**src/rtl/payload_engine_chain.sv**
```systemverilog
// Chained byte-class matcher: N_STATES stages run as an NFA, with a sticky match flag and a first-match byte offset.
// Optional feature macro: PAYLOAD_ENGINE_MATCH_OFFSET_EN (byte counter and match_offset capture; otherwise match_offset reads 0).
module payload_engine_chain #(
  parameter int                  N_STATES  = 24,
  parameter logic [N_STATES-1:0] LOOP_MASK = N_STATES'(64'h1 << 22),
  parameter int                  ANCHORED  = 0
) (
  input  logic                clk,
  input  logic                sod,
  input  logic                en,
  input  logic [N_STATES-1:0] char_hit,
  output logic [N_STATES-1:0] state_vec,
  output logic                match,
  output logic                match_pulse,
  output logic [15:0]         match_offset
);

  // Byte strobe: a byte is consumed on every rising edge with en=1 and sod=0.
  // There is no back-pressure; sod wins over en and its byte is dropped.

  logic [N_STATES-1:0] state_q;
  logic [N_STATES-1:0] state_d;
  logic [N_STATES-1:0] pred;
  logic                first_byte_q;
  logic                match_q;
  logic                pulse_q;

  // Stage 0 may start a new attempt on any byte, or only on the first byte when anchored.
  always_comb begin
    pred    = {state_q[N_STATES-2:0], (ANCHORED != 0) ? first_byte_q : 1'b1};
    state_d = char_hit & (pred | (LOOP_MASK & state_q));
  end

  always_ff @(posedge clk) begin
    if (sod) begin
      state_q      <= '0;
      match_q      <= 1'b0;
      pulse_q      <= 1'b0;
      first_byte_q <= 1'b1;
    end else begin
      // The pulse is a strobe: it drops on the following edge even when en=0.
      pulse_q <= en & ~match_q & state_q[N_STATES-1];
      if (en) begin
        state_q      <= state_d;
        match_q      <= match_q | state_q[N_STATES-1];
        first_byte_q <= 1'b0;
      end
    end
  end

`ifdef PAYLOAD_ENGINE_MATCH_OFFSET_EN
  logic [15:0] byte_cnt;
  logic [15:0] offset_q;
  logic        captured_q;

  // byte_cnt holds the index of the byte being consumed this cycle.
  always_ff @(posedge clk) begin
    if (sod) begin
      byte_cnt   <= '0;
      offset_q   <= '0;
      captured_q <= 1'b0;
    end else if (en) begin
      if (byte_cnt != 16'hFFFF) begin
        byte_cnt <= byte_cnt + 16'd1;
      end
      if (state_d[N_STATES-1] && !captured_q) begin
        offset_q   <= byte_cnt;
        captured_q <= 1'b1;
      end
    end
  end

  assign match_offset = offset_q;
`else
  assign match_offset = '0;
`endif

  assign state_vec   = state_q;
  assign match       = match_q;
  assign match_pulse = pulse_q;

endmodule
```
**config.mk**
```make
export PLATFORM = asap7
export DESIGN_NAME = payload_engine_chain
export DESIGN_NICKNAME = d
export VERILOG_FILES = /design/src/rtl/payload_engine_chain.sv
export SDC_FILE = /design/constraint.sdc
export NUM_CORES = 1
export LEC_CHECK = 0
export BUFFER_PORTS_ARGS = -buffer_cell BUFx2_ASAP7_75t_R
export CORE_ASPECT_RATIO = 1.2
export CORE_MARGIN = 1.5
export CORE_UTILIZATION = 50
export CORNER = WC
export CTS_CLUSTER_SIZE = 24
export DETAILED_ROUTE_END_ITERATION = 16
export PLACE_DENSITY = 0.92
export SLEW_MARGIN = 30
export SYNTH_ARGS = -nofsm -noshare
export SYNTH_HDL_FRONTEND = slang
export SYNTH_SLANG_ARGS = --single-unit
```
**constraint.sdc**
```tcl
# times in ps, capacitances in fF
create_clock -name clk -period 340 [get_ports clk]
set_input_delay 34 -clock clk [delete_from_list [all_inputs] [get_ports clk]]
set_output_delay 34 -clock clk [all_outputs]
set_load 5 [all_outputs]
```
======== Word-level counts from Yosys, hierarchy flattened ========
Index checks and enable logic that the tools add are counted.
word-level totals
  register bits after elaboration ......... 26
  latch bits .............................. 0
  bits in writable memories ............... 0
  bits in read-only memories .............. 0
  input bits .............................. 27
  output and inout port bits .............. 42
  word-level logic and storage cells ...... 9
  memories kept ........................... 0
operators by class
  add/sub/neg operators ................... 0
  multiply operators ...................... 0
  div/mod/pow operators ................... 0
  magnitude comparators ................... 0
  equal/unequal tests ..................... 0
  shifts and indexed selects .............. 0
  multiplexer cells ....................... 0
  bitwise gates (word level) .............. 6
  reductions and logical operators ........ 0
operators with widths
  operator                                        count
  24-bit bitwise AND                              1
  24-bit by 23-bit bitwise OR with 24-bit output  1
  1-bit bitwise AND                               2
  1-bit inverter                                  1
  1-bit bitwise OR                                1

======== Logic depth before layout (Yosys ltp) ========
Gate-level depths: netlist of run 1.
  word-level depth ........................ 3
  gate-level depth with buffers ........... 4
  depth with buffers taken out ............ 3

======== Worst setup path after synthesis of run 1 ========
No wires, ideal clock.
  path kind ............................... reg-to-reg
  start ................................... register state_q[21], in the netlist state_vec[21]
  end ..................................... register state_q[22], in the netlist state_vec[22]
  setup time .............................. 26.9 ps
  arrival ................................. 234.2 ps
  data required time ...................... 313.1 ps
  path slack .............................. 79.0 ps
  cell stages (with the launch flop) ...... 5
  buffers on the path ..................... 1
  clock period less this slack ............ 261.0 ps
  cells stage by stage .................... DFFHQNx1 -> INVx1 -> AO21x1 -> OA211x2 -> BUFx6f
on the way
  cells in the longest elaborated chain, start to end .. 2
RTL lines
  element                                         line  text
  start: declaration                              21    logic [N_STATES-1:0] state_q;
  start signal: assignment                        44    state_q <= state_d;
  24-bit by 23-bit bitwise OR with 24-bit output  31    state_d = char_hit & (pred | (LOOP_MASK & state_q));
  24-bit bitwise AND                              31
No other way between the ends.
A chain may end at the register's enable or synchronous reset.

======== Final worst setup path of run 1 ========
  start ................................... register state_q[23], in the netlist state_vec[23]
  end ..................................... output port state_vec[23]
RTL lines
  element           line  text
  end: declaration  12    output logic [N_STATES-1:0] state_vec,
No word-level cell between the ends.

==> results.json, run 1 <==
{
  "cts_hold_buffers": 2,
  "wirelength_um": 335,
  "ys_warn_count": 1,
  "rsz0062_at_grt": "false",
  "cts_max_level": 1,
  "grt_usage_pct": 4.94,
  "cts.repair.resized": 0,
  "fin_area_sq_um": 22.2,
  "r2r_slack_ps": 127,
  "ys_seq_area_share_pct": 42.6,
  "crit_required_ps": 306,
  "place_congestion": 0.499,
  "dp_cells": 244,
  "power.density_nw_per_um2": 5190,
  "skew_ps": 7.53,
  "syn_area_sq_um": 17.8,
  "status": "completed",
  "syn_to_final_growth_pct": 24.6,
  "tightest_slew_ps": 92.2,
  "drc": 0,
  "worst-setup-path-type": "register to primary output",
  "ir_drop_v": 0.00455,
  "core_sq_um": 33.5,
  "hold_path_class": "input port to register",
  "die_h_um": 9.54,
  "path_clk_slew_ps": 66,
  "max_slew_margin_pct": 71.2,
  "avgRoutedWirePerCell_um": 1.34,
  "setup_viol": 0,
  "grt-ovfl-total": 0,
  "nets": 232,
  "seqCellArea_sq_um": 7.58,
  "critPathLaunchType": "register",
  "n_antenna_cell": 0,
  "die_area_sq_um": 80.6,
  "io_buffers": 52,
  "die_w_um": 8.45,
  "arrival_ps": 253,
  "stdcell_count": 250,
  "clk_latency_ps": 74,
  "via_per_inst": 5.09,
  "fin_crit_sh_pct": 84.4,
  "synth_seq_cells": 26,
  "cts_setup_buffers": 0,
  "dr.first_iter.drc_count": 11,
  "cts.sink_count": 26,
  "root_buffer": "BUFx2",
  "num_rows": 23,
  "tns_ps": 0,
  "syn_area_per_cell_sq_um": 0.116,
  "dpl_cell_area_sq_um": 21.8,
  "dr_total_vias": 1272,
  "grt_pass1_vias": 1234,
  "clock.fmax_mhz": 3490,
  "finalHoldViolCount": 0,
  "finalMaxSlewViolations": 0,
  "numCtsBuffers": 3,
  "critPathCaptureType": "primary output",
  "drive_gt1_share_pct": 42.2,
  "post-dp-hpwl_um": 278,
  "synth.distinct_cells": 13,
  "grt_pass1_wl_um": 516,
  "multi_input_area_sq_um": 6.78,
  "fillers": 204,
  "synth_cells": 153,
  "cp_max_fo": 3,
  "start_util_pct": 53.1,
  "power_mw": 0.115,
  "final_antenna_net_count": 0,
  "p_leak_nw": 305,
  "top_level_ports": 69,
  "period_needed_ps": 287,
  "drv_cap": 0,
  "cts_tree": "built",
  "clockBufferDepth": 2,
  "drt_first_pass_iters": 2,
  "grt_max_degree": 31
}
-- cells in the mapped netlist --
library cell / n / area [sq um]
BUFx2: 20 / 1.46
OA21x2: 22 / 2.25
DFFHQNx1: 26 / 7.58
NAND2x1: 1 / 0.0875
AND4x1: 1 / 0.102
OA211x2: 2 / 0.233
AND3x1: 22 / 1.92
NOR2x1: 22 / 1.92
TIELOx1: 1 / 0.0437
AND2x2: 1 / 0.0875
AO21x1: 2 / 0.175
INVx1: 28 / 1.22
BUFx6f: 5 / 0.729
-- per-layer routing --
layer | up-vias | global-route usage [%] | wire, um
M7 | - | 0 | 0
M6 | 0 | 0 | 0
M5 | 0 | 3.39 | 38
M4 | 44 | 1.52 | 31
M3 | 85 | 9.00 | 140
M2 | 601 | 10.4 | 125
M1 | 542 | - | -
-- cells by family (layout without fill, tap and decap cells) --
logic type	count (synthesis)	after routing	synth area share (%)
other	1	16	0.245
and+or+nand+nor	47	47	23.2
DFF	26	26	42.6
AOI/OAI and AO/OA	26	26	14.9
buffers and inverters	53	89	19.1
-- state kept, by name (all words and copies together), names as in the netlist --
register,cells
state_vec,24
match,1
match_pulse,1
-- layout make-up --
cell class / instances / area share [%]
clock buffers: 3 / 0.985
tie cells: 16 / 3.15
multi-input cells: 73 / 30.5
flip-flops and latches: 26 / 34.1
repair buffers: 57 / 19.3
well taps: 46 / 6.04
inverters: 28 / 5.52
clock inverters: 1 / 0.328
-- critical path, cell delays in order (launching register included) --
cell and delay [ps]:
DFFHQNx1 100, INVx1 31, BUFx2 49
-- final timing paths --
kind | startpoint | cells after the start | to
worst max-delay path | state_vec[23] | 2 | state_vec[23]
worst min-delay path | char_hit[2] | 3 | state_vec[2]
worst max register to register | state_vec[11] | 3 | state_vec[12]
worst min register to register | match | 1 | match_pulse
-- cell usage in the layout (no fill, tap or decap) --
master / synthesis / layout
AND2x2: 1 / 1
BUFx5: 0 / 1
NAND2x1: 1 / 1
BUFx6f: 5 / 1
OA211x2: 2 / 2
INVx1: 28 / 28
OA21x2: 22 / 22
BUFx3: 0 / 1
NOR2x1: 22 / 22
AO21x1: 2 / 2
DFFHQNx1: 26 / 26
BUFx2: 20 / 57
AND3x1: 22 / 22
AND4x1: 1 / 1
INVx3: 0 / 1
TIELOx1: 1 / 16
-- through the flow --
step / util (%) / hold slack (ps) / worst slack, ps
5_1_grt: 66.2 / 2.51 / 42.0
4_1_cts: 66.2 / 4.51 / 52.1
2_1_floorplan: - / 66.3 / 79.0
3_5_place_dp: 64.9 / 85.6 / 105
6_report: 66.2 / 6.01 / 53.1
3_3_place_gp: 64.9 / 85.1 / 108
-- where the power goes --
part | leakage [nW] | switching, mW | internal (mW)
registers | 65.4 | 0.000203 | 0.0711
logic | 236 | 0.0102 | 0.00477
clock network | 3.89 | 0.0203 | 0.00824
No activity file was read; power rests on OpenSTA's default activity.
==> run 2: changes to the inputs <==
Settings changed: CORE_UTILIZATION 50 to 47, PLACE_DENSITY 0.92 to 0.88.
Clock period 340 ps to 295 ps, I/O delays scaled along.
==> results.json, run 2 (synthesis gave the netlist of run 1 again) <==
{
  "largest_reg_flops": 24,
  "drc": 0,
  "drv_cap": 0,
  "stdcell_count": 273,
  "via_per_inst": 5.08,
  "die_area_sq_um": 84.0,
  "grt_pass1_vias": 1305,
  "path_buf_inv": 2,
  "p_leak_nw": 323,
  "layout_common_cells": "BUFx2 (78), INVx1 (28), DFFHQNx1 (26)",
  "drive_gt1_share_pct": 47.6,
  "holdWs_ps": 5.34,
  "hold_end": "state_vec[18]",
  "holdCritStartpoint": "char_hit[18]",
  "io_buffers": 52,
  "fin_crit_sh_pct": 95.5,
  "dpl_cell_area_sq_um": 21.7,
  "cts.sink_count": 26,
  "final_antenna_net_count": 0,
  "dp_cells": 246,
  "worstPathCellList": "INVx1 -> BUFx2",
  "dr.first_iter.drc_count": 32,
  "finalHoldViolCount": 0,
  "drt_first_pass_iters": 3,
  "start_util_pct": 49.4,
  "post-dp-hpwl_um": 282,
  "crit_family": "flip-flops",
  "pwr-share-seq_pct": 58.8,
  "cts_max_level": 1,
  "avgRoutedWirePerCell_um": 1.38,
  "numCtsBuffers": 3,
  "die_h_um": 9.74,
  "grt_pass1_wl_um": 576,
  "max_slew_margin_pct": 65.5,
  "power.density_nw_per_um2": 5890,
  "path_clk_slew_ps": 65,
  "clock.fmax_mhz": 3550,
  "setup_viol": 0,
  "finalMaxSlewViolations": 0,
  "top_level_ports": 69,
  "swShare_pct": 26.1,
  "clk_latency_ps": 74,
  "reg2regPathDepth": 3,
  "cp_slowest_cell": "DFFHQNx1",
  "die_w_um": 8.62,
  "fin_area_sq_um": 23.8,
  "core_sq_um": 36.0,
  "critPathCaptureType": "primary output",
  "place_congestion": 0.519,
  "reg2reg_from": "state_vec[20]",
  "power.switching_mw": 0.0366,
  "rsz0062_at_grt": "false",
  "tightest_slew_ps": 111,
  "utilization_pct": 65.9,
  "crit_required_ps": 266,
  "crit_cells": 2,
  "r2r_slack_ps": 79,
  "n_antenna_cell": 0,
  "grt-ovfl-total": 0,
  "period_needed_ps": 282,
  "skew_ps": 7.09,
  "syn_to_final_growth_pct": 33.3,
  "ir_drop_v": 0.00330,
  "mostFrequentLayoutCell": "BUFx2",
  "combPwrFrac_pct": 15.1,
  "cts_setup_buffers": 0,
  "fillers": 210,
  "clockBufferDepth": 2,
  "p_clk_share_pct": 26.1,
  "r2r-end": "state_vec[21]",
  "hold_path_class": "input port to register",
  "grt_usage_pct": 5.13,
  "cp_max_fo": 3,
  "cts_tree": "built",
  "holdPathStages": 3,
  "worst-setup-path-type": "register to primary output",
  "num_rows": 24,
  "arrival_ps": 252,
  "tns_ps": 0,
  "grt_max_degree": 27,
  "status": "completed",
  "internal_power_mw": 0.103,
  "nets": 253,
  "wirelength_um": 378,
  "cp_slowest_stage_delay_ps": 99,
  "dr_total_vias": 1387,
  "root_buffer": "BUFx2",
  "critPathLaunchType": "register"
}
## run 2: worst min-delay path, cell delays in order
cell,delay [ps]
BUFx2,23
AND3x1,23
OA21x2,35
## run 2: final cells by class
type | count | area (sq um) | share of cell area, %
inverter | 28 | 1.22 | 5.16
clock buffer | 4 | 0.335 | 1.41
multi-input combinational | 73 | 6.78 | 28.5
timing repair buffer | 78 | 5.73 | 24.1
tie | 16 | 0.700 | 2.95
sequential | 26 | 7.58 | 31.9
tap | 48 | 1.40 | 5.89
## run 2: worst max path at each step
stage / endpoint / from / slack (ps)
detailed placement: state_vec[0] / en / 36
CTS: state_vec[23] / state_vec[23] / 10
global route: state_vec[23] / state_vec[23] / 0.5
global placement: state_vec[0] / en / 42
floorplan: state_vec[22] / state_vec[21] / 34
finish: state_vec[23] / state_vec[23] / 13
## run 2: metal layers
layer  GRT usage (%)  up-vias  wire length, um
M7                 0        -                0
M6                 0        0                0
M5              3.06        0               30
M4              2.95       38               40
M3              9.72       86              179
M2              9.49      679              127
M1                 -      584                -
## run 2: stage by stage
| step | worst slack [ps] | power [mW] |
|---|---|---|
| 6_report | 13.1 | 0.140 |
| 2_1_floorplan | 34.0 | 0.101 |
| 3_3_place_gp | 42.3 | 0.102 |
| 4_1_cts | 9.68 | 0.137 |
| 5_1_grt | 0.463 | 0.144 |
| 3_5_place_dp | 36.1 | 0.103 |
## run 2: power by group through the flow
stage / sequential [mW] / clock [mW] / combinational, mW
final: 0.0823 / 0.0365 / 0.0211
after global routing: 0.0823 / 0.0395 / 0.0222
after CTS: 0.0823 / 0.0377 / 0.0174
after detailed placement: 0.0857 / 0 / 0.0169
after global placement: 0.0858 / 0 / 0.0167
after floorplan: 0.0857 / 0 / 0.0156
## run 2: repair_timing
action | 4_1_cts | 5_1_grt
gates resized for setup | 0 | 0
hold buffers | 3 | 20
hold endpoints to repair | 3 | 20
endpoints found under the setup margin | 0 | 0
==> run 3: changes to the inputs <==
Settings changed: SKIP_LAST_GASP set to 1.
Clock period 295 ps to 320 ps, I/O delays scaled along.
==> results.json, run 3 (synthesis gave the netlist of run 1 again) <==
{
  "mostFrequentLayoutCell": "BUFx2",
  "worstPathCellList": "INVx1 -> BUFx2",
  "finalHoldViolCount": 0,
  "skew_ps": 6.92,
  "place_congestion": 0.516,
  "path_clk_slew_ps": 63,
  "die_w_um": 8.62,
  "core_sq_um": 36.0,
  "fillers": 222,
  "r2r_slack_ps": 103,
  "grt_max_degree": 27,
  "grt-ovfl-total": 0,
  "syn_to_final_growth_pct": 24.1,
  "drt_first_pass_iters": 4,
  "worst-setup-path-type": "register to primary output",
  "period_needed_ps": 282,
  "cp_slowest_cell": "DFFHQNx1",
  "cp_slowest_stage_delay_ps": 97,
  "top_level_ports": 69,
  "grt_pass1_vias": 1286,
  "hold_path_class": "input port to register",
  "cts.sink_count": 26,
  "cts_max_level": 1,
  "utilization_pct": 61.3,
  "clockBufferDepth": 2,
  "drv_cap": 0,
  "via_per_inst": 5.19,
  "setup_viol": 0,
  "post-dp-hpwl_um": 283,
  "clock.fmax_mhz": 3540,
  "grt_pass1_wl_um": 575,
  "cts_tree": "built",
  "ir_drop_v": 0.00309,
  "dpl_cell_area_sq_um": 21.7,
  "die_h_um": 9.74,
  "n_antenna_cell": 0,
  "tightest_slew_ps": 110,
  "largest_reg_flops": 24,
  "fin_area_sq_um": 22.1,
  "holdPathStages": 3,
  "crit_required_ps": 288,
  "final_antenna_net_count": 0,
  "critPathCaptureType": "primary output",
  "die_area_sq_um": 84.0,
  "power.density_nw_per_um2": 5420,
  "start_util_pct": 49.4,
  "nets": 232,
  "reg2regPathDepth": 3,
  "numCtsBuffers": 3,
  "cp_max_fo": 3,
  "arrival_ps": 250,
  "reg2reg_from": "state_vec[1]",
  "rsz0062_at_grt": "false",
  "root_buffer": "BUFx2",
  "dr.first_iter.drc_count": 15,
  "avgRoutedWirePerCell_um": 1.39,
  "clk_latency_ps": 73,
  "tns_ps": 0,
  "dr_total_vias": 1302,
  "drc": 0,
  "crit_path_start": "state_vec[23]",
  "cts.repair.resized": 0,
  "wirelength_um": 349,
  "num_rows": 24,
  "critPathLaunchType": "register",
  "holdCritStartpoint": "char_hit[20]",
  "layout_common_cells": "BUFx2 (57), INVx1 (28), DFFHQNx1 (26)",
  "finalMaxSlewViolations": 0,
  "status": "completed",
  "io_buffers": 52,
  "fin_crit_sh_pct": 88.3,
  "grt_usage_pct": 5.12,
  "max_slew_margin_pct": 65.7,
  "drive_gt1_share_pct": 41.9,
  "p_leak_nw": 302
}
[run 3: routing by layer]
layer,global-route usage [%],routed length [um]
M2,9.59,125
M3,9.61,156
M4,3.10,40
M5,2.87,27
M6,0,0
M7,0,0
[run 3: worst paths after layout]
kind	end
max	state_vec[23]
min	state_vec[20]
max reg2reg	state_vec[2]
min reg2reg	match_pulse
[run 3: final cells by class]
| type | count | area, sq um | share of cell area (%) |
|---|---|---|---|
| Sequential cell | 26 | 7.58 | 34.3 |
| Multi-Input combinational cell | 73 | 6.78 | 30.7 |
| Timing Repair Buffer | 57 | 4.20 | 19.0 |
| Tap cell | 48 | 1.40 | 6.33 |
| Inverter | 28 | 1.22 | 5.54 |
| Tie cell | 16 | 0.700 | 3.17 |
| Clock buffer | 3 | 0.219 | 0.989 |
[run 3: through the flow]
stage                     hold WS, ps  worst slack (ps)  power (mW)  instances
after floorplan                  64.3              59.0      0.0934        168
after global placement           84.0              65.6      0.0945        246
after detailed placement         85.3              61.0      0.0946        246
after CTS                        5.41              35.5       0.120        251
after global routing             2.09              26.9       0.123        251
final                            6.41              37.6       0.120        251
[run 3: power by group]
group          internal [mW]  switching, mW  leakage (nW)  total (mW)
combinational        0.00482         0.0109           234      0.0160
clock                0.00764         0.0204          2.83      0.0281
sequential            0.0755       0.000214          65.4      0.0758
total                 0.0880         0.0315           302       0.120
[run 3: what timing repair did]
item	in CTS	in global routing
hold endpoints to repair	2	0
hold buffers	2	0
setup buffers	0	0
[run 3: critical path: cells and delay by family (launching register included)]
| kind | cells | cell delay, ps |
|---|---|---|
| buffers and inverters | 2 | 80 |
| DFF | 1 | 97 |
